File: config.mk
export PLATFORM = asap7
export DESIGN_NAME = mem_io_access_unit_flat
export DESIGN_NICKNAME = d
export VERILOG_FILES = /design/src/rtl/mem_io_access_unit_if.sv /design/src/rtl/mem_io_access_unit.sv /design/src/flat_wrapper.sv
export SDC_FILE = /design/constraint.sdc
export NUM_CORES = 1
export LEC_CHECK = 0
export BUFFER_PORTS_ARGS = -buffer_cell BUFx2_ASAP7_75t_R
export CAP_MARGIN = 30
export CORE_MARGIN = 1.5
export CORE_UTILIZATION = 49
export CORNER = WC
export CTS_BUF_LIST = BUFx4_ASAP7_75t_R
export DETAILED_ROUTE_END_ITERATION = 10
export PLACE_DENSITY = 0.79
export SLEW_MARGIN = 0
export SYNTH_ARGS = -nofsm -noshare
export SYNTH_HDL_FRONTEND = slang
export SYNTH_SLANG_ARGS = --single-unit
File: constraint.sdc
# times in ps, capacitances in fF
create_clock -name iClock -period 525 [get_ports iClock]
set_input_delay 52.5 -clock iClock [delete_from_list [all_inputs] [get_ports iClock]]
set_output_delay 52.5 -clock iClock [all_outputs]
set_load 2 [all_outputs]
File: src/rtl/mem_io_access_unit_if.sv
// Bus bundle for mem_io_access_unit: CPU request/response, word-wide memory port
// and the one-hot IO channel port.
interface mem_io_access_unit_if #(
    parameter int IO_W        = 16,
    parameter int IO_CHANNELS = 4,
    parameter int IO_SPAN     = 16
);
    localparam int OFF_W = (IO_SPAN > 1) ? $clog2(IO_SPAN) : 1;

    logic                        iReq;
    logic                        iWrite;
    logic [1:0]                  iSize;
    logic                        iUnsigned;
    logic [31:0]                 iAddress;
    logic [31:0]                 iWriteData;
    logic                        oStall;
    logic                        oDone;
    logic [31:0]                 oReadData;
    logic                        oAlignError;
    logic                        oTimeout;

    logic [31:0]                 oMemAddress;
    logic [31:0]                 oMemWriteData;
    logic [3:0]                  oMemByteEnable;
    logic                        oMemRead;
    logic                        oMemWrite;
    logic [31:0]                 iMemReadData;

    logic [IO_CHANNELS-1:0]      oIoSelect;
    logic                        oIoRead;
    logic                        oIoWrite;
    logic [OFF_W-1:0]            oIoOffset;
    logic [IO_W-1:0]             oIoWriteData;
    logic [IO_CHANNELS*IO_W-1:0] iIoReadData;
    logic [IO_CHANNELS-1:0]      iIoReady;

    modport slave (
        input  iReq, iWrite, iSize, iUnsigned, iAddress, iWriteData,
               iMemReadData, iIoReadData, iIoReady,
        output oStall, oDone, oReadData, oAlignError, oTimeout,
               oMemAddress, oMemWriteData, oMemByteEnable, oMemRead, oMemWrite,
               oIoSelect, oIoRead, oIoWrite, oIoOffset, oIoWriteData
    );

    modport master (
        output iReq, iWrite, iSize, iUnsigned, iAddress, iWriteData,
               iMemReadData, iIoReadData, iIoReady,
        input  oStall, oDone, oReadData, oAlignError, oTimeout,
               oMemAddress, oMemWriteData, oMemByteEnable, oMemRead, oMemWrite,
               oIoSelect, oIoRead, oIoWrite, oIoOffset, oIoWriteData
    );
endinterface

File: src/rtl/mem_io_access_unit.sv
// Load/store unit: decodes each CPU access to fixed-latency memory or a ready-handshaked
// IO channel, handles lanes, sign extension, misalignment and IO timeout.
module mem_io_access_unit #(
    parameter int          IO_W        = 16,
    parameter int          IO_CHANNELS = 4,
    parameter logic [31:0] IO_BASE     = 32'hFFFF_FC00,
    parameter int          IO_SPAN     = 16,
    parameter int          MEM_LATENCY = 1,
    parameter int          IO_TIMEOUT  = 255
) (
    input logic                 iClock,
    input logic                 iResetN,
    mem_io_access_unit_if.slave bus
);
    localparam int          OFF_W    = (IO_SPAN > 1) ? $clog2(IO_SPAN) : 1;
    localparam int          SPAN_SH  = $clog2(IO_SPAN);
    localparam int          CH_W     = (IO_CHANNELS > 1) ? $clog2(IO_CHANNELS) : 1;
    localparam logic [32:0] IO_LIMIT = {1'b0, IO_BASE} + 33'(IO_CHANNELS * IO_SPAN);

    typedef enum logic [1:0] {IDLE, MEM_WAIT, IO_WAIT, DONE} state_t;

    state_t           r_state;
    logic [9:0]       r_cnt;
    logic             r_write, r_unsigned;
    logic [1:0]       r_size, r_lane;
    logic [CH_W-1:0]  r_chan;

    logic             r_done, r_align_err, r_timeout;
    logic [31:0]      r_read_data, r_mem_address, r_mem_wdata;
    logic [3:0]       r_mem_be;
    logic             r_mem_read, r_mem_write;
    logic [IO_CHANNELS-1:0] r_io_select;
    logic             r_io_read, r_io_write;
    logic [OFF_W-1:0] r_io_offset;
    logic [IO_W-1:0]  r_io_wdata;

    logic [32:0]      w_io_rel;
    logic             w_is_io, w_misaligned, w_io_ready;
    logic [CH_W-1:0]  w_chan;
    logic [IO_W-1:0]  w_io_rdata;

    // 33-bit compare so a window ending at the top of the address space cannot wrap.
    assign w_io_rel     = {1'b0, bus.iAddress} - {1'b0, IO_BASE};
    assign w_is_io      = ({1'b0, bus.iAddress} >= {1'b0, IO_BASE}) && ({1'b0, bus.iAddress} < IO_LIMIT);
    assign w_chan       = CH_W'(w_io_rel >> SPAN_SH);
    assign w_misaligned = (bus.iSize == 2'b11) ||
                          (bus.iSize == 2'b01 && bus.iAddress[0]) ||
                          (bus.iSize == 2'b10 && bus.iAddress[1:0] != 2'b00);
    assign w_io_ready   = bus.iIoReady[r_chan];
    assign w_io_rdata   = bus.iIoReadData[r_chan*IO_W +: IO_W];

    function automatic logic [3:0] byte_enable(input logic [1:0] size, input logic [1:0] lane);
        case (size)
            2'b00:   byte_enable = 4'b0001 << lane;
            2'b01:   byte_enable = lane[1] ? 4'b1100 : 4'b0011;
            default: byte_enable = 4'b1111;
        endcase
    endfunction

    function automatic logic [31:0] store_data(input logic [1:0] size, input logic [31:0] d);
        case (size)
            2'b00:   store_data = {4{d[7:0]}};
            2'b01:   store_data = {2{d[15:0]}};
            default: store_data = d;
        endcase
    endfunction

    function automatic logic [31:0] load_extend(input logic [1:0] size, input logic uns,
                                                input logic [31:0] word, input logic [1:0] lane);
        logic [7:0]  b;
        logic [15:0] h;
        b = word[{lane, 3'b000} +: 8];
        h = word[{lane[1], 4'b0000} +: 16];
        case (size)
            2'b00:   load_extend = uns ? {24'b0, b} : {{24{b[7]}}, b};
            2'b01:   load_extend = uns ? {16'b0, h} : {{16{h[15]}}, h};
            default: load_extend = word;
        endcase
    endfunction

    always_ff @(posedge iClock) begin
        if (!iResetN) begin
            // NOTE: every register, request fields included, is cleared so an aborted access leaves nothing behind.
            r_state       <= IDLE;
            r_cnt         <= '0;
            r_write       <= 1'b0;
            r_unsigned    <= 1'b0;
            r_size        <= '0;
            r_lane        <= '0;
            r_chan        <= '0;
            r_done        <= 1'b0;
            r_align_err   <= 1'b0;
            r_timeout     <= 1'b0;
            r_read_data   <= '0;
            r_mem_address <= '0;
            r_mem_wdata   <= '0;
            r_mem_be      <= '0;
            r_mem_read    <= 1'b0;
            r_mem_write   <= 1'b0;
            r_io_select   <= '0;
            r_io_read     <= 1'b0;
            r_io_write    <= 1'b0;
            r_io_offset   <= '0;
            r_io_wdata    <= '0;
        end else begin
            r_done      <= 1'b0;
            r_align_err <= 1'b0;
            r_timeout   <= 1'b0;
            case (r_state)
                IDLE: if (bus.iReq) begin
                    r_write    <= bus.iWrite;
                    r_unsigned <= bus.iUnsigned;
                    r_size     <= bus.iSize;
                    r_lane     <= bus.iAddress[1:0];
                    r_chan     <= w_chan;
                    r_cnt      <= '0;
                    if (w_misaligned) begin
                        r_state     <= DONE;
                        r_done      <= 1'b1;
                        r_align_err <= 1'b1;
                        r_read_data <= '0;
                    end else if (w_is_io) begin
                        r_state     <= IO_WAIT;
                        r_io_select <= IO_CHANNELS'(1) << w_chan;
                        r_io_offset <= OFF_W'(bus.iAddress & 32'(IO_SPAN - 1));
                        r_io_read   <= !bus.iWrite;
                        r_io_write  <= bus.iWrite;
                        r_io_wdata  <= bus.iWrite ? bus.iWriteData[IO_W-1:0] : '0;
                    end else begin
                        r_state       <= MEM_WAIT;
                        r_mem_address <= {bus.iAddress[31:2], 2'b00};
                        r_mem_be      <= byte_enable(bus.iSize, bus.iAddress[1:0]);
                        r_mem_wdata   <= bus.iWrite ? store_data(bus.iSize, bus.iWriteData) : '0;
                        r_mem_read    <= !bus.iWrite;
                        r_mem_write   <= bus.iWrite;
                    end
                end
                MEM_WAIT: begin
                    if (r_cnt == 10'(MEM_LATENCY - 1)) begin
                        r_state       <= DONE;
                        r_done        <= 1'b1;
                        r_mem_address <= '0;
                        r_mem_wdata   <= '0;
                        r_mem_be      <= '0;
                        r_mem_read    <= 1'b0;
                        r_mem_write   <= 1'b0;
                        if (!r_write)
                            r_read_data <= load_extend(r_size, r_unsigned, bus.iMemReadData, r_lane);
                    end else begin
                        r_cnt <= r_cnt + 10'd1;
                    end
                end
                IO_WAIT: begin
                    if (w_io_ready || r_cnt == 10'(IO_TIMEOUT - 1)) begin
                        r_state     <= DONE;
                        r_done      <= 1'b1;
                        r_io_select <= '0;
                        r_io_offset <= '0;
                        r_io_read   <= 1'b0;
                        r_io_write  <= 1'b0;
                        r_io_wdata  <= '0;
                        // IO data always arrives on lane 0, whatever the byte address.
                        if (!w_io_ready) begin
                            r_timeout   <= 1'b1;
                            r_read_data <= '0;
                        end else if (!r_write) begin
                            r_read_data <= load_extend(r_size, r_unsigned, 32'(w_io_rdata), 2'b00);
                        end
                    end else begin
                        r_cnt <= r_cnt + 10'd1;
                    end
                end
                default: r_state <= IDLE;
            endcase
        end
    end

    assign bus.oStall         = (r_state == IDLE && bus.iReq) || r_state == MEM_WAIT || r_state == IO_WAIT;
    assign bus.oDone          = r_done;
    assign bus.oAlignError    = r_align_err;
    assign bus.oTimeout       = r_timeout;
    assign bus.oReadData      = r_read_data;
    assign bus.oMemAddress    = r_mem_address;
    assign bus.oMemWriteData  = r_mem_wdata;
    assign bus.oMemByteEnable = r_mem_be;
    assign bus.oMemRead       = r_mem_read;
    assign bus.oMemWrite      = r_mem_write;
    assign bus.oIoSelect      = r_io_select;
    assign bus.oIoRead        = r_io_read;
    assign bus.oIoWrite       = r_io_write;
    assign bus.oIoOffset      = r_io_offset;
    assign bus.oIoWriteData   = r_io_wdata;
endmodule

File: src/flat_wrapper.sv
// flat-port wrapper written by rule: the top's interface ports become plain ports
module mem_io_access_unit_flat 
#(
    parameter int          IO_W        = 16,
    parameter int          IO_CHANNELS = 4,
    parameter logic [31:0] IO_BASE     = 32'hFFFF_FC00,
    parameter int          IO_SPAN     = 16,
    parameter int          MEM_LATENCY = 1,
    parameter int          IO_TIMEOUT  = 255
)
  (iClock, iResetN, bus_iReq, bus_iWrite, bus_iSize, bus_iUnsigned, bus_iAddress, bus_iWriteData, bus_iMemReadData, bus_iIoReadData, bus_iIoReady, bus_oStall, bus_oDone, bus_oReadData, bus_oAlignError, bus_oTimeout, bus_oMemAddress, bus_oMemWriteData, bus_oMemByteEnable, bus_oMemRead, bus_oMemWrite, bus_oIoSelect, bus_oIoRead, bus_oIoWrite, bus_oIoOffset, bus_oIoWriteData);
  mem_io_access_unit_if #(.IO_W(IO_W), .IO_CHANNELS(IO_CHANNELS), .IO_SPAN(IO_SPAN)) bus_i ();
  input logic iClock;
  input logic iResetN;
  input wire logic [$bits(bus_i.iReq)-1:0] bus_iReq;
  input wire logic [$bits(bus_i.iWrite)-1:0] bus_iWrite;
  input wire logic [$bits(bus_i.iSize)-1:0] bus_iSize;
  input wire logic [$bits(bus_i.iUnsigned)-1:0] bus_iUnsigned;
  input wire logic [$bits(bus_i.iAddress)-1:0] bus_iAddress;
  input wire logic [$bits(bus_i.iWriteData)-1:0] bus_iWriteData;
  input wire logic [$bits(bus_i.iMemReadData)-1:0] bus_iMemReadData;
  input wire logic [$bits(bus_i.iIoReadData)-1:0] bus_iIoReadData;
  input wire logic [$bits(bus_i.iIoReady)-1:0] bus_iIoReady;
  output wire logic [$bits(bus_i.oStall)-1:0] bus_oStall;
  output wire logic [$bits(bus_i.oDone)-1:0] bus_oDone;
  output wire logic [$bits(bus_i.oReadData)-1:0] bus_oReadData;
  output wire logic [$bits(bus_i.oAlignError)-1:0] bus_oAlignError;
  output wire logic [$bits(bus_i.oTimeout)-1:0] bus_oTimeout;
  output wire logic [$bits(bus_i.oMemAddress)-1:0] bus_oMemAddress;
  output wire logic [$bits(bus_i.oMemWriteData)-1:0] bus_oMemWriteData;
  output wire logic [$bits(bus_i.oMemByteEnable)-1:0] bus_oMemByteEnable;
  output wire logic [$bits(bus_i.oMemRead)-1:0] bus_oMemRead;
  output wire logic [$bits(bus_i.oMemWrite)-1:0] bus_oMemWrite;
  output wire logic [$bits(bus_i.oIoSelect)-1:0] bus_oIoSelect;
  output wire logic [$bits(bus_i.oIoRead)-1:0] bus_oIoRead;
  output wire logic [$bits(bus_i.oIoWrite)-1:0] bus_oIoWrite;
  output wire logic [$bits(bus_i.oIoOffset)-1:0] bus_oIoOffset;
  output wire logic [$bits(bus_i.oIoWriteData)-1:0] bus_oIoWriteData;
  assign bus_i.iReq = bus_iReq;
  assign bus_i.iWrite = bus_iWrite;
  assign bus_i.iSize = bus_iSize;
  assign bus_i.iUnsigned = bus_iUnsigned;
  assign bus_i.iAddress = bus_iAddress;
  assign bus_i.iWriteData = bus_iWriteData;
  assign bus_i.iMemReadData = bus_iMemReadData;
  assign bus_i.iIoReadData = bus_iIoReadData;
  assign bus_i.iIoReady = bus_iIoReady;
  assign bus_oStall = bus_i.oStall;
  assign bus_oDone = bus_i.oDone;
  assign bus_oReadData = bus_i.oReadData;
  assign bus_oAlignError = bus_i.oAlignError;
  assign bus_oTimeout = bus_i.oTimeout;
  assign bus_oMemAddress = bus_i.oMemAddress;
  assign bus_oMemWriteData = bus_i.oMemWriteData;
  assign bus_oMemByteEnable = bus_i.oMemByteEnable;
  assign bus_oMemRead = bus_i.oMemRead;
  assign bus_oMemWrite = bus_i.oMemWrite;
  assign bus_oIoSelect = bus_i.oIoSelect;
  assign bus_oIoRead = bus_i.oIoRead;
  assign bus_oIoWrite = bus_i.oIoWrite;
  assign bus_oIoOffset = bus_i.oIoOffset;
  assign bus_oIoWriteData = bus_i.oIoWriteData;
  mem_io_access_unit #(.IO_W(IO_W), .IO_CHANNELS(IO_CHANNELS), .IO_BASE(IO_BASE), .IO_SPAN(IO_SPAN), .MEM_LATENCY(MEM_LATENCY), .IO_TIMEOUT(IO_TIMEOUT)) u_core (.iClock(iClock), .iResetN(iResetN), .bus(bus_i));
endmodule
File: asap7_excerpts/config.mk
# From asap7/config.mk (excerpt)
# The design's config.mk overrides what is set with ?=.
export DONT_USE_CELLS          = *x1p*_ASAP7* *xp*_ASAP7*
export DONT_USE_CELLS          += SDF* ICG*
export IO_PLACER_H             ?= M4
export IO_PLACER_V             ?= M5
export PLACE_DENSITY ?= 0.60
export MIN_ROUTING_LAYER       ?= M2
export MIN_CLK_ROUTING_LAYER   ?= M4
export MAX_ROUTING_LAYER       ?= M7
File: asap7_excerpts/tech.lef
# From asap7/lef/asap7_tech_1x_201209.lef (excerpt)
LAYER M1
  TYPE ROUTING ;
  DIRECTION VERTICAL ;
  PITCH 0.036 ;
  WIDTH 0.018 ;
END M1
LAYER M2
  TYPE ROUTING ;
  DIRECTION HORIZONTAL ;
  WIDTH 0.018 ;
  PITCH 0.045 0.036 ;
END M2
LAYER M3
  TYPE ROUTING ;
  DIRECTION VERTICAL ;
  PITCH 0.036 ;
  WIDTH 0.018 ;
END M3
LAYER M4
  TYPE ROUTING ;
  DIRECTION HORIZONTAL ;
  PITCH 0.048 ;
  WIDTH 0.024 ;
END M4
LAYER M5
  TYPE ROUTING ;
  DIRECTION VERTICAL ;
  PITCH 0.048 ;
  WIDTH 0.024 ;
END M5
LAYER M6
  TYPE ROUTING ;
  DIRECTION HORIZONTAL ;
  PITCH 0.064 ;
  WIDTH 0.032 ;
END M6
LAYER M7
  TYPE ROUTING ;
  DIRECTION VERTICAL ;
  PITCH 0.064 ;
  WIDTH 0.032 ;
  TYPE ROUTING ;
  DIRECTION VERTICAL ;
END M7
# From asap7/lef/asap7sc7p5t_28_R_1x_220121a.lef (excerpt)
SITE asap7sc7p5t
  CLASS CORE ;
  SIZE 0.054 BY 0.270 ;
END asap7sc7p5t
File: asap7_excerpts/setRC.tcl
# From asap7/setRC.tcl (excerpt)
# Resistance in kohm and capacitance in fF, per um of wire. Final timing uses extracted values instead.
set_layer_rc -layer M2 -resistance 4.62311E-02 -capacitance 1.84542E-01
set_layer_rc -layer M3 -resistance 3.63251E-02 -capacitance 1.53955E-01
set_layer_rc -layer M4 -resistance 2.03083E-02 -capacitance 1.89434E-01
set_layer_rc -layer M5 -resistance 1.93005E-02 -capacitance 1.71593E-01
set_layer_rc -layer M6 -resistance 1.18619E-02 -capacitance 1.76146E-01
set_layer_rc -layer M7 -resistance 1.25311E-02 -capacitance 1.47030E-01
set_wire_rc -signal -resistance 3.23151E-02 -capacitance 1.73323E-01
set_wire_rc -clock -resistance 5.13971E-02 -capacitance 1.44549E-01
File: asap7_excerpts/cells.lib
/* An excerpt, not the whole library; the values are those that the flow read. It holds, for a
   selection of cell families, the type with the most total area after synthesis of run 1. It also
   covers part of the worst setup path after synthesis of run 1. Some of that path's arcs have their
   delay table, with only the index points near the path's slews and loads. Of an arc's conditions,
   only those that set its delay on the path are kept. Units and nominal conditions, the same in
   each file, are given once. Other cells, attributes and tables are omitted. */
/* asap7/lib/NLDM/asap7sc7p5t_AO_RVT_SS_nldm_211120.lib.gz */
library (asap7sc7p5t_AO_RVT_SS_nldm_211120) {
  delay_model : table_lookup;
  capacitive_load_unit (1,ff);
  leakage_power_unit : "1pW";
  time_unit : "1ps";
  voltage_unit : "1V";
  nom_temperature : 100;
  nom_voltage : 0.63;
  operating_conditions (PVT_0P63V_100C) {
    process : 1;
    temperature : 100;
    voltage : 0.63;
  }
  cell (AO21x1_ASAP7_75t_R) {
    area : 0.08748;
    leakage_power () {
      value : 1595.57;
    }
    pin (Y) {
      direction : output;
      function : "(A1 * A2) + (B)";
      max_capacitance : 46.08;
    }
    pin (A1) {
      direction : input;
      capacitance : 0.514506;
      rise_capacitance : 0.514506;
      fall_capacitance : 0.50706;
    }
    pin (A2) {
      direction : input;
      capacitance : 0.528252;
      rise_capacitance : 0.528014;
      fall_capacitance : 0.528252;
    }
    pin (B) {
      direction : input;
      capacitance : 0.529141;
      rise_capacitance : 0.525341;
      fall_capacitance : 0.529141;
    }
  }
}
/* asap7/lib/NLDM/asap7sc7p5t_INVBUF_RVT_SS_nldm_220122.lib.gz */
library (asap7sc7p5t_INVBUF_RVT_SS_nldm_211120) {
  lu_table_template (delay_template_7x7_x1) {
    variable_1 : input_net_transition;
    variable_2 : total_output_net_capacitance;
  }
  cell (BUFx2_ASAP7_75t_R) {
    area : 0.0729;
    leakage_power () {
      value : 1885.9;
    }
    pin (Y) {
      direction : output;
      function : "A";
      max_capacitance : 92.16;
    }
    pin (A) {
      direction : input;
      capacitance : 0.5065;
      rise_capacitance : 0.5065;
      fall_capacitance : 0.506375;
    }
  }
  cell (BUFx4f_ASAP7_75t_R) {
    area : 0.11664;
    pin (Y) {
      direction : output;
      function : "A";
      max_capacitance : 184.32;
      timing () {
        related_pin : "A";
        timing_sense : positive_unate;
        timing_type : combinational;
        cell_fall (delay_template_7x7_x1) {
          index_1 ("20, 40");
          index_2 ("5.76, 11.52");
          values ( \
            "36.0107, 43.8242", \
            "42.9951, 50.8029" \
          );
        }
      }
    }
    pin (A) {
      direction : input;
      capacitance : 0.948612;
      rise_capacitance : 0.948612;
      fall_capacitance : 0.947817;
    }
  }
}
/* asap7/lib/NLDM/asap7sc7p5t_OA_RVT_SS_nldm_211120.lib.gz */
library (asap7sc7p5t_OA_RVT_SS_nldm_211120) {
  lu_table_template (delay_template_7x7_x1) {
    variable_1 : input_net_transition;
    variable_2 : total_output_net_capacitance;
  }
  cell (OA211x2_ASAP7_75t_R) {
    area : 0.11664;
    leakage_power () {
      value : 2244.72;
    }
    pin (Y) {
      direction : output;
      function : "(A1 * B * C) + (A2 * B * C)";
      max_capacitance : 92.16;
      timing () {
        related_pin : "B";
        timing_sense : positive_unate;
        timing_type : combinational;
        when : "(A1 * A2 * C)";
        cell_fall (delay_template_7x7_x1) {
          index_1 ("10, 20, 40");
          index_2 ("1.44, 2.88");
          values ( \
            "54.3689, 60.5942", \
            "57.5715, 63.7942", \
            "64.5959, 70.8144" \
          );
        }
      }
    }
    pin (A1) {
      direction : input;
      capacitance : 0.452518;
      rise_capacitance : 0.450054;
      fall_capacitance : 0.452518;
    }
    pin (A2) {
      direction : input;
      capacitance : 0.481403;
      rise_capacitance : 0.481403;
      fall_capacitance : 0.480953;
    }
    pin (B) {
      direction : input;
      capacitance : 0.364942;
      rise_capacitance : 0.364942;
      fall_capacitance : 0.359935;
    }
    pin (C) {
      direction : input;
      capacitance : 0.375156;
      rise_capacitance : 0.375156;
      fall_capacitance : 0.368269;
    }
  }
}
/* asap7/lib/NLDM/asap7sc7p5t_SEQ_RVT_SS_nldm_220123.lib */
library (asap7sc7p5t_SEQ_RVT_SS_nldm_220123) {
  lu_table_template (delay_template_7x7) {
    variable_1 : input_net_transition;
    variable_2 : total_output_net_capacitance;
  }
  cell (DFFHQNx1_ASAP7_75t_R) {
    area : 0.2916;
    leakage_power () {
      value : 3148.24;
    }
    pin (QN) {
      direction : output;
      function : "IQN";
      max_capacitance : 46.08;
      timing () {
        related_pin : "CLK";
        timing_sense : non_unate;
        timing_type : rising_edge;
        cell_fall (delay_template_7x7) {
          index_1 ("5, 10");
          index_2 ("0.72, 1.44");
          values ( \
            "68.9433, 77.2515", \
            "70.7562, 79.0601" \
          );
        }
      }
    }
    pin (CLK) {
      direction : input;
      capacitance : 0.446638;
      rise_capacitance : 0.446567;
      fall_capacitance : 0.446638;
    }
    pin (D) {
      direction : input;
      capacitance : 0.524726;
      rise_capacitance : 0.524726;
      fall_capacitance : 0.518657;
    }
    ff (IQN,IQNN) {
      clocked_on : "CLK";
      next_state : "!D";
    }
  }
}
/* asap7/lib/NLDM/asap7sc7p5t_SIMPLE_RVT_SS_nldm_211120.lib.gz */
library (asap7sc7p5t_SIMPLE_RVT_SS_nldm_211120) {
  lu_table_template (delay_template_7x7_x1) {
    variable_1 : input_net_transition;
    variable_2 : total_output_net_capacitance;
  }
  cell (AND2x2_ASAP7_75t_R) {
    area : 0.08748;
    leakage_power () {
      value : 2258.46;
    }
    pin (Y) {
      direction : output;
      function : "(A * B)";
      max_capacitance : 92.16;
    }
    pin (A) {
      direction : input;
      capacitance : 0.447496;
      rise_capacitance : 0.447496;
      fall_capacitance : 0.437154;
    }
    pin (B) {
      direction : input;
      capacitance : 0.490388;
      rise_capacitance : 0.489888;
      fall_capacitance : 0.490388;
    }
  }
  cell (AND3x1_ASAP7_75t_R) {
    area : 0.08748;
    pin (Y) {
      direction : output;
      function : "(A * B * C)";
      max_capacitance : 46.08;
      timing () {
        related_pin : "B";
        timing_sense : positive_unate;
        timing_type : combinational;
        cell_rise (delay_template_7x7_x1) {
          index_1 ("20, 40");
          index_2 ("0.72, 1.44");
          values ( \
            "37.3614, 43.2361", \
            "42.0792, 47.922" \
          );
        }
      }
    }
    pin (A) {
      direction : input;
      capacitance : 0.548668;
      rise_capacitance : 0.547046;
      fall_capacitance : 0.548668;
    }
    pin (B) {
      direction : input;
      capacitance : 0.511133;
      rise_capacitance : 0.511133;
      fall_capacitance : 0.501984;
    }
    pin (C) {
      direction : input;
      capacitance : 0.510343;
      rise_capacitance : 0.510343;
      fall_capacitance : 0.499426;
    }
  }
  cell (NAND2x1_ASAP7_75t_R) {
    area : 0.08748;
    pin (Y) {
      direction : output;
      function : "(!A) + (!B)";
      max_capacitance : 46.08;
      timing () {
        related_pin : "B";
        timing_sense : negative_unate;
        timing_type : combinational;
        cell_rise (delay_template_7x7_x1) {
          index_1 ("20, 40, 80");
          index_2 ("0.72, 1.44");
          values ( \
            "17.548, 22.3197", \
            "23.1055, 29.3877", \
            "30.7731, 39.3122" \
          );
        }
      }
    }
    pin (A) {
      direction : input;
      capacitance : 0.924899;
      rise_capacitance : 0.924899;
      fall_capacitance : 0.89242;
    }
    pin (B) {
      direction : input;
      capacitance : 0.924444;
      rise_capacitance : 0.924352;
      fall_capacitance : 0.924444;
    }
  }
  cell (OR3x2_ASAP7_75t_R) {
    area : 0.10206;
    pin (Y) {
      direction : output;
      function : "(A) + (B) + (C)";
      max_capacitance : 92.16;
      timing () {
        related_pin : "A";
        timing_sense : positive_unate;
        timing_type : combinational;
        cell_fall (delay_template_7x7_x1) {
          index_1 ("20, 40, 80");
          index_2 ("2.88, 5.76");
          values ( \
            "60.5037, 70.6478", \
            "65.664, 75.7995", \
            "76.9385, 87.0434" \
          );
        }
      }
    }
    pin (A) {
      direction : input;
      capacitance : 0.54974;
      rise_capacitance : 0.54974;
      fall_capacitance : 0.548778;
    }
    pin (B) {
      direction : input;
      capacitance : 0.50876;
      rise_capacitance : 0.501622;
      fall_capacitance : 0.50876;
    }
    pin (C) {
      direction : input;
      capacitance : 0.538296;
      rise_capacitance : 0.529822;
      fall_capacitance : 0.538296;
    }
  }
  cell (OR5x1_ASAP7_75t_R) {
    area : 0.11664;
    pin (Y) {
      direction : output;
      function : "(A) + (B) + (C) + (D) + (E)";
      max_capacitance : 46.08;
      timing () {
        related_pin : "D";
        timing_sense : positive_unate;
        timing_type : combinational;
        cell_fall (delay_template_7x7_x1) {
          index_1 ("10, 20, 40");
          index_2 ("0.72, 1.44, 2.88");
          values ( \
            "70.6704, 77.7571, 88.9359", \
            "72.6214, 79.7066, 90.896", \
            "75.9131, 82.9926, 94.1743" \
          );
        }
      }
    }
    pin (A) {
      direction : input;
      capacitance : 0.483058;
      rise_capacitance : 0.483058;
      fall_capacitance : 0.480976;
    }
    pin (B) {
      direction : input;
      capacitance : 0.434739;
      rise_capacitance : 0.428503;
      fall_capacitance : 0.434739;
    }
    pin (C) {
      direction : input;
      capacitance : 0.433194;
      rise_capacitance : 0.425076;
      fall_capacitance : 0.433194;
    }
    pin (D) {
      direction : input;
      capacitance : 0.434474;
      rise_capacitance : 0.424912;
      fall_capacitance : 0.434474;
    }
    pin (E) {
      direction : input;
      capacitance : 0.47167;
      rise_capacitance : 0.461119;
      fall_capacitance : 0.47167;
    }
  }
}
Word level (Yosys, flattened, before mapping)
Index checks and enable logic that the tools add are counted. W data, S select, Z words.

Bits in registers: 151. Input bits: 171. Output and inout bits: 132. Logic and storage cells: 158.

Add/subtract/negate cells: 2. Magnitude comparators: 3. Equality and inequality tests: 18. Shift operators: 5. Muxes and demuxes: 83. Reduce and logical (&&, ||, !) cells: 26.

Operator list (number): $mux W32 (19); $pmux W32 S2 (5); $pmux W32 S3 (1); $mux W16 (5); $shiftx A64 B7 Y16 (1); $mux W4 (12); $ge A32 B32 Y1 const B (1); $lt A32 B32 Y1 const B (1); $pmux W16 S2 (1); $pmux W4 S2 (4); $shiftx A32 B6 Y16 (1); $shiftx A32 B6 Y8 (1); $mux W10 (3); $pmux W10 S3 (1); $mux W1 (20); $ne A2 B2 Y1 const B (6); $add A10 B1 Y10 const B (1); $eq A10 B8 Y1 const B (1); $logic_not A10 Y1 (1); $mux W2 (5); $reduce_and A5 Y1 (2); $ne A2 B1 Y1 const B (4); $pmux W1 S2 (4); $shl A1 B2 Y4 const A (2); other kinds (18) (35).

Logic depth before layout (Yosys ltp)
Gate-level depths: netlist of run 1.

Depth after elaboration: 7. Depth in mapped cells: 9. Depth with buffers taken out: 6.

Worst setup path after synthesis of run 1
Ideal clock, no wire load.

Path kind: flip-flop to flip-flop. Start point: register u_core.r_cnt[1]. End point: register u_core.r_read_data[12] (netlist: u_core.bus.oReadData[12]). Arrival time: 510.7 ps. Path slack: -15.3 ps. Cell stages (with the launch flop): 10. Path buffers: 3. Clock period less this slack: 540.3 ps. Path through: DFFHQNx1 > BUFx6f > OR4x1 > OR5x1 > OA211x2 > OR3x2 > BUFx6f > BUFx4f > NAND2x1 > AND3x1.

Cells in the longest elaborated chain, start to end: 4. Elaborated cells on any way between the ends: 6.

Ends and longest elaborated chain: start, declared (line mem_io_access_unit.sv:23) `logic [9:0] r_cnt;`; start signal, assigned (line mem_io_access_unit.sv:150) `r_cnt <= r_cnt + 10'd1;`; start signal, assigned (line mem_io_access_unit.sv:170) `r_cnt <= r_cnt + 10'd1;`; $eq A10 B8 Y1 (line mem_io_access_unit.sv:154) `if (w_io_ready || r_cnt == 10'(IO_TIMEOUT - 1)) begin`; $logic_or A1 B1 Y1 (line mem_io_access_unit.sv:154); $ne A2 B1 Y1 (no line); $reduce_and A7 Y1 (no line) *; end signal, assigned (line mem_io_access_unit.sv:148) `r_read_data <= load_extend(r_size, r_unsigned, bus.iMemReadData, r_lane);`; end signal, assigned (line mem_io_access_unit.sv:167) `r_read_data <= load_extend(r_size, r_unsigned, 32'(w_io_rdata), 2'b00);`; end, declared (line mem_io_access_unit.sv:29) `logic [31:0] r_read_data, r_mem_address, r_mem_wdata;`.

Every way passes the cells marked *; elsewhere a longest branch is shown, timed or not. A chain may end at the register's enable or synchronous reset.

Worst setup path after layout of run 1
Start point: register u_core.r_cnt[3]. End point: register u_core.r_read_data[14] (netlist: u_core.bus.oReadData[14]).

The elaborated chain is that of the path after synthesis.

The excerpt's cells in the synthesized netlist of run 1
Cells by type: DFFHQNx1 (number 149, area of all instances 43.448 um2); AO21x1 (number 177, area of all instances 15.484 um2); AND2x2 (number 140, area of all instances 12.247 um2); BUFx2 (number 140, area of all instances 10.206 um2); OA211x2 (number 66, area of all instances 7.698 um2); AND3x1 (number 58, area of all instances 5.074 um2); NAND2x1 (number 51, area of all instances 4.461 um2); OR5x1 (number 2, area of all instances 0.233 um2); BUFx4f (number 1, area of all instances 0.117 um2); OR3x2 (number 1, area of all instances 0.102 um2); types not in the excerpt (27) (number 359, area of all instances 32.878 um2); all cells (number 1144, area of all instances 131.949 um2).

Slew, load and delay along the worst setup path after synthesis of run 1
Ideal clock, no wire load.

Path kind: flip-flop to flip-flop. Clock arrival at the launching flip-flop: 0.0 ps.

Arc by arc: DFFHQNx1 (pins CLK->QN, transitions rise->fall, input slew 0.0 ps, fanout 1, load capacitance 1.12 fF, arc delay 71.7 ps); BUFx6f (pins A->Y, transitions fall->fall, input slew 35.8 ps, fanout 7, load capacitance 4.70 fF, arc delay 36.4 ps); OR4x1 (pins A->Y, transitions fall->fall, input slew 15.8 ps, fanout 3, load capacitance 1.46 fF, arc delay 58.1 ps); OR5x1 (pins D->Y, transitions fall->fall, input slew 30.9 ps, fanout 2, load capacitance 1.53 fF, arc delay 82.2 ps); OA211x2 (pins B->Y, transitions fall->fall, input slew 35.1 ps, fanout 2, load capacitance 1.75 fF, arc delay 64.2 ps); OR3x2 (pins A->Y, transitions fall->fall, input slew 26.1 ps, fanout 4, load capacitance 3.20 fF, arc delay 63.2 ps); BUFx6f (pins A->Y, transitions fall->fall, input slew 32.4 ps, fanout 10, load capacitance 8.79 fF, arc delay 39.4 ps); BUFx4f (pins A->Y, transitions fall->fall, input slew 22.3 ps, fanout 10, load capacitance 8.35 fF, arc delay 40.3 ps); NAND2x1 (pins B->Y, transitions fall->rise, input slew 27.9 ps, fanout 1, load capacitance 0.51 fF, arc delay 18.2 ps); AND3x1 (pins B->Y, transitions rise->rise, input slew 25.1 ps, fanout 1, load capacitance 0.52 fF, arc delay 37.0 ps).

Arrival time: 510.7 ps. Data required time: 495.4 ps. Path slack: -15.3 ps.

==> results.ini, run 1 <==
[placement]
dp_hpwl_mm=2.794
routabilityCongestion=0.6032
dpl_cell_area_um2=150.8
io_buffers=300
dpl.cell_count=1470
dpl_worst_slack_ps=6.633

[layout]
synthToLayoutAreaGrowth_pct=21.47
fill_cells=1397
finalNonFillerCells=1545
layout-drive-gt1-share_pct=47.44
final_cell_area_um2=160.3
num_antenna_cells=0
fin_util_pct=60.47
multi_input_area_um2=71.08
regArea_um2=43.45
nets=1583

[sta]
slew_viol_final=0
min_period_over_period_pct=99.82
relSlewSlack_pct=39.88
final.setup.tns_ps=0
fmax_ghz=1.908
period_minus_slack_ps=524.0
hold_viol=0
whs_ps=3.589
finalSetupViolCount=0
clock_skew_ps=11.08
tightest_slew_ps=192.4
rsz0062_at_grt=true
finalWorstSetupSlack_ps=0.9589

[synthesis]
synth_top_area_share_pct=32.93
ys_types=37
synth_warnings=1
synthCells=1144
synth_common_cells=177 x AO21x1, 154 x INVx1, 149 x DFFHQNx1, 140 x AND2x2, 140 x BUFx2
ys_seq_area_share_pct=32.93
synthesis.area_um2=131.9
ys_top_cells_by_area=DFFHQNx1 33%, AO21x1 12%, AND2x2 9.3%, BUFx2 7.7%, OA211x2 5.8%
synth_flop_cell=DFFHQNx1
async_flop_share_pct=0
synth.avg_cell_area_um2=0.1153
ys_ff_latch=149
synth_most_common_cell=AO21x1
yosysTopAreaCell=DFFHQNx1

[cts]
cts_buffer_depth=2
clkTransAtPathRegs_ps=49
clock_latency_ps=116
htreeDepth=4
clock_sinks=149
cts_buffers=17
cts_tree=done
cts_root_buf=BUFx4

[setup_path]
path_delay_family=simple AND/OR/NAND/NOR gates
cp.arrival_ps=640
cp_cell_sequence=OR4x1 -> OR5x1 -> OA211x2 -> OR3x2 -> BUFx2 -> AO221x1 -> AND3x1
path_class=reg2reg
worstPathRequired_ps=640
r2r_cells=7
crit_buf_inv=1
endpoint_kind=flop
r2r_slack_ps=1
r2r_end=u_core.bus.oReadData[14]
worstSetupStartpointType=flop
slowest_stage=DFFHQNx1
critPathMaxFanout=5
cp_slowest_stage_delay_ps=90
rr_startpoint=u_core.r_cnt[3]

[power]
power.total_mw=1.153
ir_worst_vdd_uv=4530
cellPowerDensity_nw_per_um2=7194
p_leak_nw=2026

[global_routing]
grt_pass1_vias=10500
grtUsageTotal_pct=11.03
grt_pass1_wl_mm=5.479
grt_max_degree=68
grt.overflow.total=0

[floorplanning]
ios=303
core-area_um2=265.1
die_w_um=19.41
dieArea_um2=376.7
std_cell_rows=60
die_h_um=19.41
initial_utilization_pct=49.78

[detailed_routing]
via_per_inst=7.557
drtPass1Iterations=5
wl_per_cell_um=2.375
drtIter0Drc=388
wl_mm=3.669
drt.antenna.violating_nets=0
drc=0
vias=11680

[min_path]
hp-class=in2reg
hold_depth=4
holdPathEnd=u_core.bus.oReadData[18]
min-delay-start=bus_iMemReadData[18]

[run]
drv_cap=0

[run_status]
status=complete, no violations

-- report_power, final --
part	internal (mW)	total, mW	switching, mW
clock network	0.0677	0.196	0.128
registers	0.367	0.401	0.0342
logic	0.256	0.556	0.299
-- registers in the layout, indices dropped and copies added (netlist names) --
signal / count
u_core.bus.oMemWrite: 1
u_core.bus.oDone: 1
u_core.bus.oMemByteEnable: 4
u_core.bus.oIoWrite: 1
u_core.r_write: 1
u_core.bus.oTimeout: 1
u_core.r_size: 2
u_core.bus.oIoRead: 1
u_core.r_cnt: 10
u_core.r_unsigned: 1
u_core.bus.oMemRead: 1
u_core.bus.oIoSelect: 4
u_core.r_chan: 2
u_core.bus.oIoOffset: 4
u_core.bus.oIoWriteData: 16
u_core.bus.oMemWriteData: 32
u_core.bus.oAlignError: 1
u_core.r_state: 2
u_core.bus.oMemAddress: 30
u_core.r_lane: 2
u_core.bus.oReadData: 32
-- kinds of logic after synthesis --
family | Yosys count | synth area share [%]
and+or+nand+nor | 326 | 22.35
DFF | 149 | 32.93
buffers and inverters | 299 | 13.33
AOI/OAI and AO/OA | 367 | 31.12
other | 1 | 0.03315
xor gates and xnor gates | 2 | 0.2431
-- worst min-delay path, delay by kind of cell --
family                 cells  cell delay (ps)
buffers and inverters      1               25
AO/OA/AOI/OAI              2               52
AND/OR/NAND/NOR            1               13
-- per-layer routing --
| layer | vias up | GRT usage, % | wire [um] |
|---|---|---|---|
| M1 | 4469 | - | - |
| M2 | 5978 | 24.46 | 1261 |
| M3 | 1018 | 20.26 | 1629 |
| M4 | 211 | 5.102 | 532 |
| M5 | 0 | 4.487 | 244 |
| M6 | 0 | 0 | 0 |
| M7 | - | 0 | 0 |
-- layout by cell type, fill, tap and decap left out, drive strengths merged, types with 11 or more instances in the layout --
cell type | synthesis | routed
AO21 | 177 | 177
AND2 | 140 | 140
AO221 | 24 | 24
AO32 | 33 | 33
DFFHQN | 149 | 149
OR3 | 12 | 13
INV | 154 | 158
AOI221 | 16 | 16
AND4 | 30 | 30
BUF | 145 | 409
OA211 | 66 | 66
AND3 | 58 | 58
OR2 | 13 | 13
CKINVDC | 0 | 11
OA21 | 13 | 13
NAND2 | 51 | 51
-- timing repair --
item                                    in CTS  in global routing
gates resized for setup                      3                 11
hold buffers                                32                  7
setup buffers                                0                  2
hold endpoints to repair                    36                  7
gates cloned                                 0                  2
pin swaps                                    0                  3
endpoints found under the setup margin      19                 35
-- cell type report --
class	instances	share of cell area, %
multi-input combinational	696	44.35
sequential	149	27.11
timing repair buffer	392	18.38
inverter	154	4.230
clock inverter	15	2.611
tap	120	2.183
clock buffer	17	1.083
tie	2	0.05458
-- how the worst max path moves through the flow --
stage / startpoint / to / slack (ps) / cells after the start
floorplan: u_core.r_cnt[1] / u_core.bus.oReadData[12] / -6 / 9
global placement: u_core.r_cnt[4] / u_core.bus.oReadData[8] / 16 / 7
detailed placement: u_core.r_cnt[3] / u_core.bus.oReadData[23] / 7 / 7
CTS: u_core.r_cnt[3] / u_core.bus.oReadData[24] / 2 / 7
global route: u_core.r_cnt[3] / u_core.bus.oReadData[5] / -0.5 / 7
finish: u_core.r_cnt[3] / u_core.bus.oReadData[14] / 1 / 7
No activity file was read; power rests on OpenSTA's default activity.
==> inputs of run 2 (changes only) <==
Settings changed: CTS_BUF_LIST BUFx4_ASAP7_75t_R to default.
==> results.ini, run 2 (synthesized netlist as in run 1, its figures left out) <==
[global_routing]
gr-usage-m4_pct=5.021  ; -0.081 points
grtUsageTotal_pct=11.18  ; +0.15 points
busiest_layer=M2
grt.overflow.total=0  ; unchanged
m3_usage_pct=20.73  ; +0.46 points
grt_use_m2_pct=24.56  ; +0.10 points
grt_pass1_vias=10650  ; +1.4%
grt_pass1_wl_mm=5.540  ; +1.1%
grt_max_degree=68  ; unchanged

[layout]
layout-drive-gt1-share_pct=47.63  ; +0.19 points
synthToLayoutAreaGrowth_pct=23.12
num_antenna_cells=0  ; unchanged
final_common_cell=BUFx2
fill_cells=1372  ; -1.8%
nets=1590  ; +0.44%
mostFrequentLayoutCells=382 x BUFx2, 177 x AO21x1, 151 x INVx1, 149 x DFFHQNx1, 140 x AND2x2
finalNonFillerCells=1552  ; +0.45%

[floorplanning]
die_h_um=19.41  ; unchanged
core-area_um2=265.1  ; unchanged
dieArea_um2=376.7  ; unchanged
ios=303  ; unchanged
std_cell_rows=60  ; unchanged
initial_utilization_pct=49.78  ; unchanged
die_w_um=19.41  ; unchanged

[detailed_routing]
drc=0  ; unchanged
drt.antenna.violating_nets=0  ; unchanged
drtIter0Drc=366  ; -5.7%
wl_per_cell_um=2.363  ; -0.51%
via_per_inst=7.503  ; -0.72%
drtPass1Iterations=4  ; -1
vias=11650  ; -0.27%
wl_mm=3.667  ; about the same

[cts]
clkTransAtPathRegs_ps=30  ; -19 ps
htreeDepth=4  ; unchanged
cts_tree=done
cts_buffers=17  ; unchanged
cts_buffer_depth=2  ; unchanged
clock_sinks=149  ; unchanged
cts_root_buf=BUFx4
clock_latency_ps=128  ; +12 ps

[placement]
routabilityCongestion=0.6032  ; unchanged
dp_hpwl_mm=2.794  ; unchanged
dpl.cell_count=1470  ; unchanged
io_buffers=300  ; unchanged
dpl_worst_slack_ps=6.633  ; unchanged

[power]
p_leak_nw=2076  ; +2.5%
power.total_mw=1.228  ; +6.5%
cellPowerDensity_nw_per_um2=7558  ; +5.1%
ir_worst_vdd_uv=4670  ; +3.1%

[sta]
fmax_ghz=1.910  ; about the same
finalSetupViolCount=0  ; unchanged
rsz0062_at_grt=true
slew_viol_final=0  ; unchanged
whs_ps=4.998  ; +1.410 ps
relSlewSlack_pct=40.33  ; +0.45 points
tightest_slew_ps=190.9  ; -1.445 ps
clock_skew_ps=10.90  ; -0.1811 ps
period_minus_slack_ps=523.7  ; -0.3435 ps
hold_viol=0  ; unchanged
min_period_over_period_pct=99.75  ; about the same
finalWorstSetupSlack_ps=1.302  ; +0.3434 ps

[min_path]
hp-class=in2reg

[setup_path]
cp.arrival_ps=628  ; -11 ps
worstSetupStartpointType=flop
path_class=reg2reg
worstPathRequired_ps=630  ; -11 ps
critPathMaxFanout=8  ; +3
endpoint_kind=flop

[run_status]
status=complete, no violations

[run]
drv_cap=0  ; unchanged

==> run 2: changes by cell type in the layout (fill, tap and decap cells not counted), moves of 3 or more <==
cell	previous run	this run
BUFx4	17	1
BUFx3	5	8
BUFx10	0	16
BUFx2	373	382
==> run 2: worst max-delay path, cell delays in order (launching register included) <==
cell and delay [ps]:
DFFHQNx1 84, OR4x1 67, OR5x1 86, OA211x2 67, OR3x2 81, BUFx3 52
NAND2x1 18, OA211x2 41
==> run 2: area by class of cell <==
class | count | area (um^2) | area share [%]
flip-flops and latches | 149 | 43.45 | 26.75
repair buffers | 400 | 29.86 | 18.38
clock buffers | 18 | 3.805 | 2.342
tie cells | 2 | 0.08748 | 0.05385
multi-input cells | 695 | 70.87 | 43.63
well taps | 120 | 3.499 | 2.154
inverters | 154 | 6.780 | 4.173
clock inverters | 14 | 4.097 | 2.522
==> run 2: per-layer routing <==
metal	wire, um	up-vias
M1	-	4481
M2	1276	6002
M3	1643	948
M4	496	214
M5	250	0
M6	0	0
M7	0	-
==> run 2: repair_timing <==
item | CTS | global route
hold buffers | 45 | 4
gates resized for setup | 2 | 3
gates cloned | 0 | 0
setup buffers | 0 | 1
pin swaps | 0 | 1
hold endpoints to repair | 60 | 4
endpoints found under the setup margin | 16 | 27
==> run 2: path summary, 6_finish.rpt <==
| path | startpoint | end | slack (ps) | cells past startpoint |
|---|---|---|---|---|
| hold / removal | bus_iWriteData[29] | u_core.bus.oMemWriteData[29] | 5 | 4 |
| hold reg to reg | u_core.bus.oMemByteEnable[1] | u_core.bus.oMemByteEnable[1] | 86 | 1 |
| setup reg to reg | u_core.r_cnt[4] | u_core.bus.oReadData[3] | 1 | 7 |
| setup / recovery | u_core.r_cnt[4] | u_core.bus.oReadData[3] | 1 | 7 |
==> run 2: metrics by stage <==
| step | area (um^2) | TNS [ps] | util (%) |
|---|---|---|---|
| 3_5_place_dp | 150.8 | 0 | 56.90 |
| 6_report | 162.5 | 0 | 61.29 |
| 5_1_grt | 162.5 | -116.8 | 61.29 |
| 3_3_place_gp | 150.8 | 0 | 56.90 |
| 4_1_cts | 162.0 | 0 | 61.13 |
| 2_1_floorplan | 132.1 | -37.46 | - |
==> run 2: power breakdown <==
| group | internal (mW) | total (mW) | switching, mW |
|---|---|---|---|
| registers | 0.369 | 0.403 | 0.0339 |
| logic | 0.251 | 0.548 | 0.296 |
| clock network | 0.140 | 0.276 | 0.136 |
==> inputs of run 3 (changes only) <==
Settings changed: PLACE_DENSITY 0.79 to default, PLACE_DENSITY_LB_ADDON from default to 0.12.
==> results.ini, run 3 (synthesized netlist as in run 1, its figures left out) <==
[run_status]
status=complete, no violations

[layout]
nets=1586  ; -0.25%
fill_cells=1537  ; +12%
synthToLayoutAreaGrowth_pct=22.04
layout-drive-gt1-share_pct=47.48  ; -0.15 points
fin_util_pct=60.75  ; -0.53 points
num_antenna_cells=0  ; unchanged
mostFrequentLayoutCells=380 x BUFx2, 177 x AO21x1, 151 x INVx1, 149 x DFFHQNx1, 140 x AND2x2
final_common_cell=BUFx2
final_cell_area_um2=161.0  ; -0.87%

[floorplanning]
die_w_um=19.41  ; unchanged
die_h_um=19.41  ; unchanged
core-area_um2=265.1  ; unchanged
ios=303  ; unchanged
std_cell_rows=60  ; unchanged
initial_utilization_pct=49.78  ; unchanged
dieArea_um2=376.7  ; unchanged

[sta]
rsz0062_at_grt=true
final.setup.tns_ps=0  ; unchanged
finalWorstSetupSlack_ps=4.074  ; +2.771 ps
clock_skew_ps=8.283  ; -2.617 ps
period_minus_slack_ps=520.9  ; -2.771 ps
finalSetupViolCount=0  ; unchanged
slew_viol_final=0  ; unchanged
hold_viol=0  ; unchanged
relSlewSlack_pct=43.11  ; +2.8 points
fmax_ghz=1.920  ; +0.53%
tightest_slew_ps=182.0  ; -8.889 ps
min_period_over_period_pct=99.22  ; -0.53 points

[global_routing]
grtUsageTotal_pct=11.34  ; +0.16 points
grt.overflow.total=0  ; unchanged
grt_pass1_vias=10610  ; -0.36%
grt_max_degree=54  ; -21%
grt_pass1_wl_mm=5.609  ; +1.2%

[power]
power.total_mw=1.201  ; -2.1%
p_leak_nw=2061  ; -0.74%
ir_worst_vdd_uv=3976  ; -15%
cellPowerDensity_nw_per_um2=7461  ; -1.3%

[placement]
dpl_cell_area_um2=151.0  ; about the same
dpl_worst_slack_ps=14.27  ; +7.635 ps
dp_hpwl_mm=2.808  ; +0.48%
io_buffers=300  ; unchanged
routabilityCongestion=0.5895  ; -2.3%

[setup_path]
worstSetupStartpointType=flop
cp.arrival_ps=638  ; +10 ps
path_class=reg2reg
r2r_end=u_core.bus.oReadData[10]
critPathMaxFanout=14  ; +6
r2r_cells=7  ; unchanged
worstPathRequired_ps=643  ; +13 ps
rr_startpoint=u_core.r_cnt[2]
r2r_slack_ps=4  ; +3 ps
endpoint_kind=flop

[cts]
clock_latency_ps=125  ; -3 ps
clkTransAtPathRegs_ps=25  ; -5 ps
post-cts-setup-buffers=0  ; unchanged
cts_buffer_depth=2  ; unchanged
cts_buffers=17  ; unchanged
clock_sinks=149  ; unchanged
htreeDepth=4  ; unchanged
cts_tree=done
cts_root_buf=BUFx4

[detailed_routing]
via_per_inst=7.447  ; -0.75%
wl_mm=3.715  ; +1.3%
vias=11530  ; -1.0%
drtIter0Drc=350  ; -4.4%
wl_m2_mm=1.353  ; +6.0%
drc=0  ; unchanged
wl_per_cell_um=2.400  ; +1.6%
route.m3.wl_mm=1.672  ; +1.8%
wl_m4_um=424  ; -15%
drt.antenna.violating_nets=0  ; unchanged
drtPass1Iterations=4  ; unchanged

[min_path]
holdPathEnd=u_core.bus.oReadData[24]
hold_depth=4  ; unchanged
min-delay-start=bus_iMemReadData[24]
hp-class=in2reg

[run]
drv_cap=0  ; unchanged

-- run 3: changes by cell type in the layout (fill, tap and decap cells not counted), sizes merged --
cell,delta
INV,+3
CKINVDC,-3
BUF,-4
-- run 3: layer usage --
layer	up-vias	part of all wire [%]	GRT usage (%)
M5	0	7.1	5.134
M3	841	45	21.23
M7	-	0	0
M4	202	11	4.545
M1	4473	-	-
M2	6012	36	24.83
M6	0	0	0
-- run 3: how the worst max path moves through the flow --
stage	start	endpoint	slack, ps	cells past startpoint
final	u_core.r_cnt[2]	u_core.bus.oReadData[10]	4	7
after global routing	u_core.r_cnt[4]	u_core.bus.oReadData[13]	-5	7
after CTS	u_core.r_cnt[3]	u_core.bus.oReadData[27]	2	7
after detailed placement	u_core.r_cnt[3]	u_core.bus.oReadData[4]	14	7
after global placement	u_core.r_cnt[4]	u_core.bus.oReadData[5]	18	7
after floorplan	u_core.r_cnt[1]	u_core.bus.oReadData[12]	-6	9
-- run 3: worst max-delay path, stage by stage (launching register included) --
cell      delay, ps
DFFHQNx1         87
OR4x1            69
OR5x1            86
OA211x2          66
OR3x2            69
BUFx3            56
AO221x1          52
AND3x1           27
-- run 3: what timing repair did --
item	in CTS	in global routing
resized for setup	0	3
hold buffers	45	0
endpoints found under the hold margin	61	0
endpoints found under the setup margin	0	32
-- run 3: layout make-up --
cell class                      count  area (um^2)  share of cell area [%]
Clock buffer                       18        3.572                   2.218
Tie cell                            2      0.08748                 0.05432
Sequential cell                   149        43.45                   26.98
Clock inverter                     14        3.178                   1.974
Multi-Input combinational cell    695        70.87                   44.01
Timing Repair Buffer              396        29.60                   18.38
Inverter                          154        6.780                   4.210
Tap cell                          120        3.499                   2.173
-- run 3: metrics by stage --
step	cells	hold slack (ps)
after floorplan	1145	81.08
after global placement	1471	85.53
after detailed placement	1471	85.75
after CTS	1548	0.2476
after global routing	1548	0.1992
final	1548	4.229
-- run 3: where the power goes --
| group | switching (mW) | internal (mW) |
|---|---|---|
| logic | 0.298 | 0.248 |
| clock network | 0.126 | 0.127 |
| registers | 0.0307 | 0.369 |
| total | 0.455 | 0.745 |
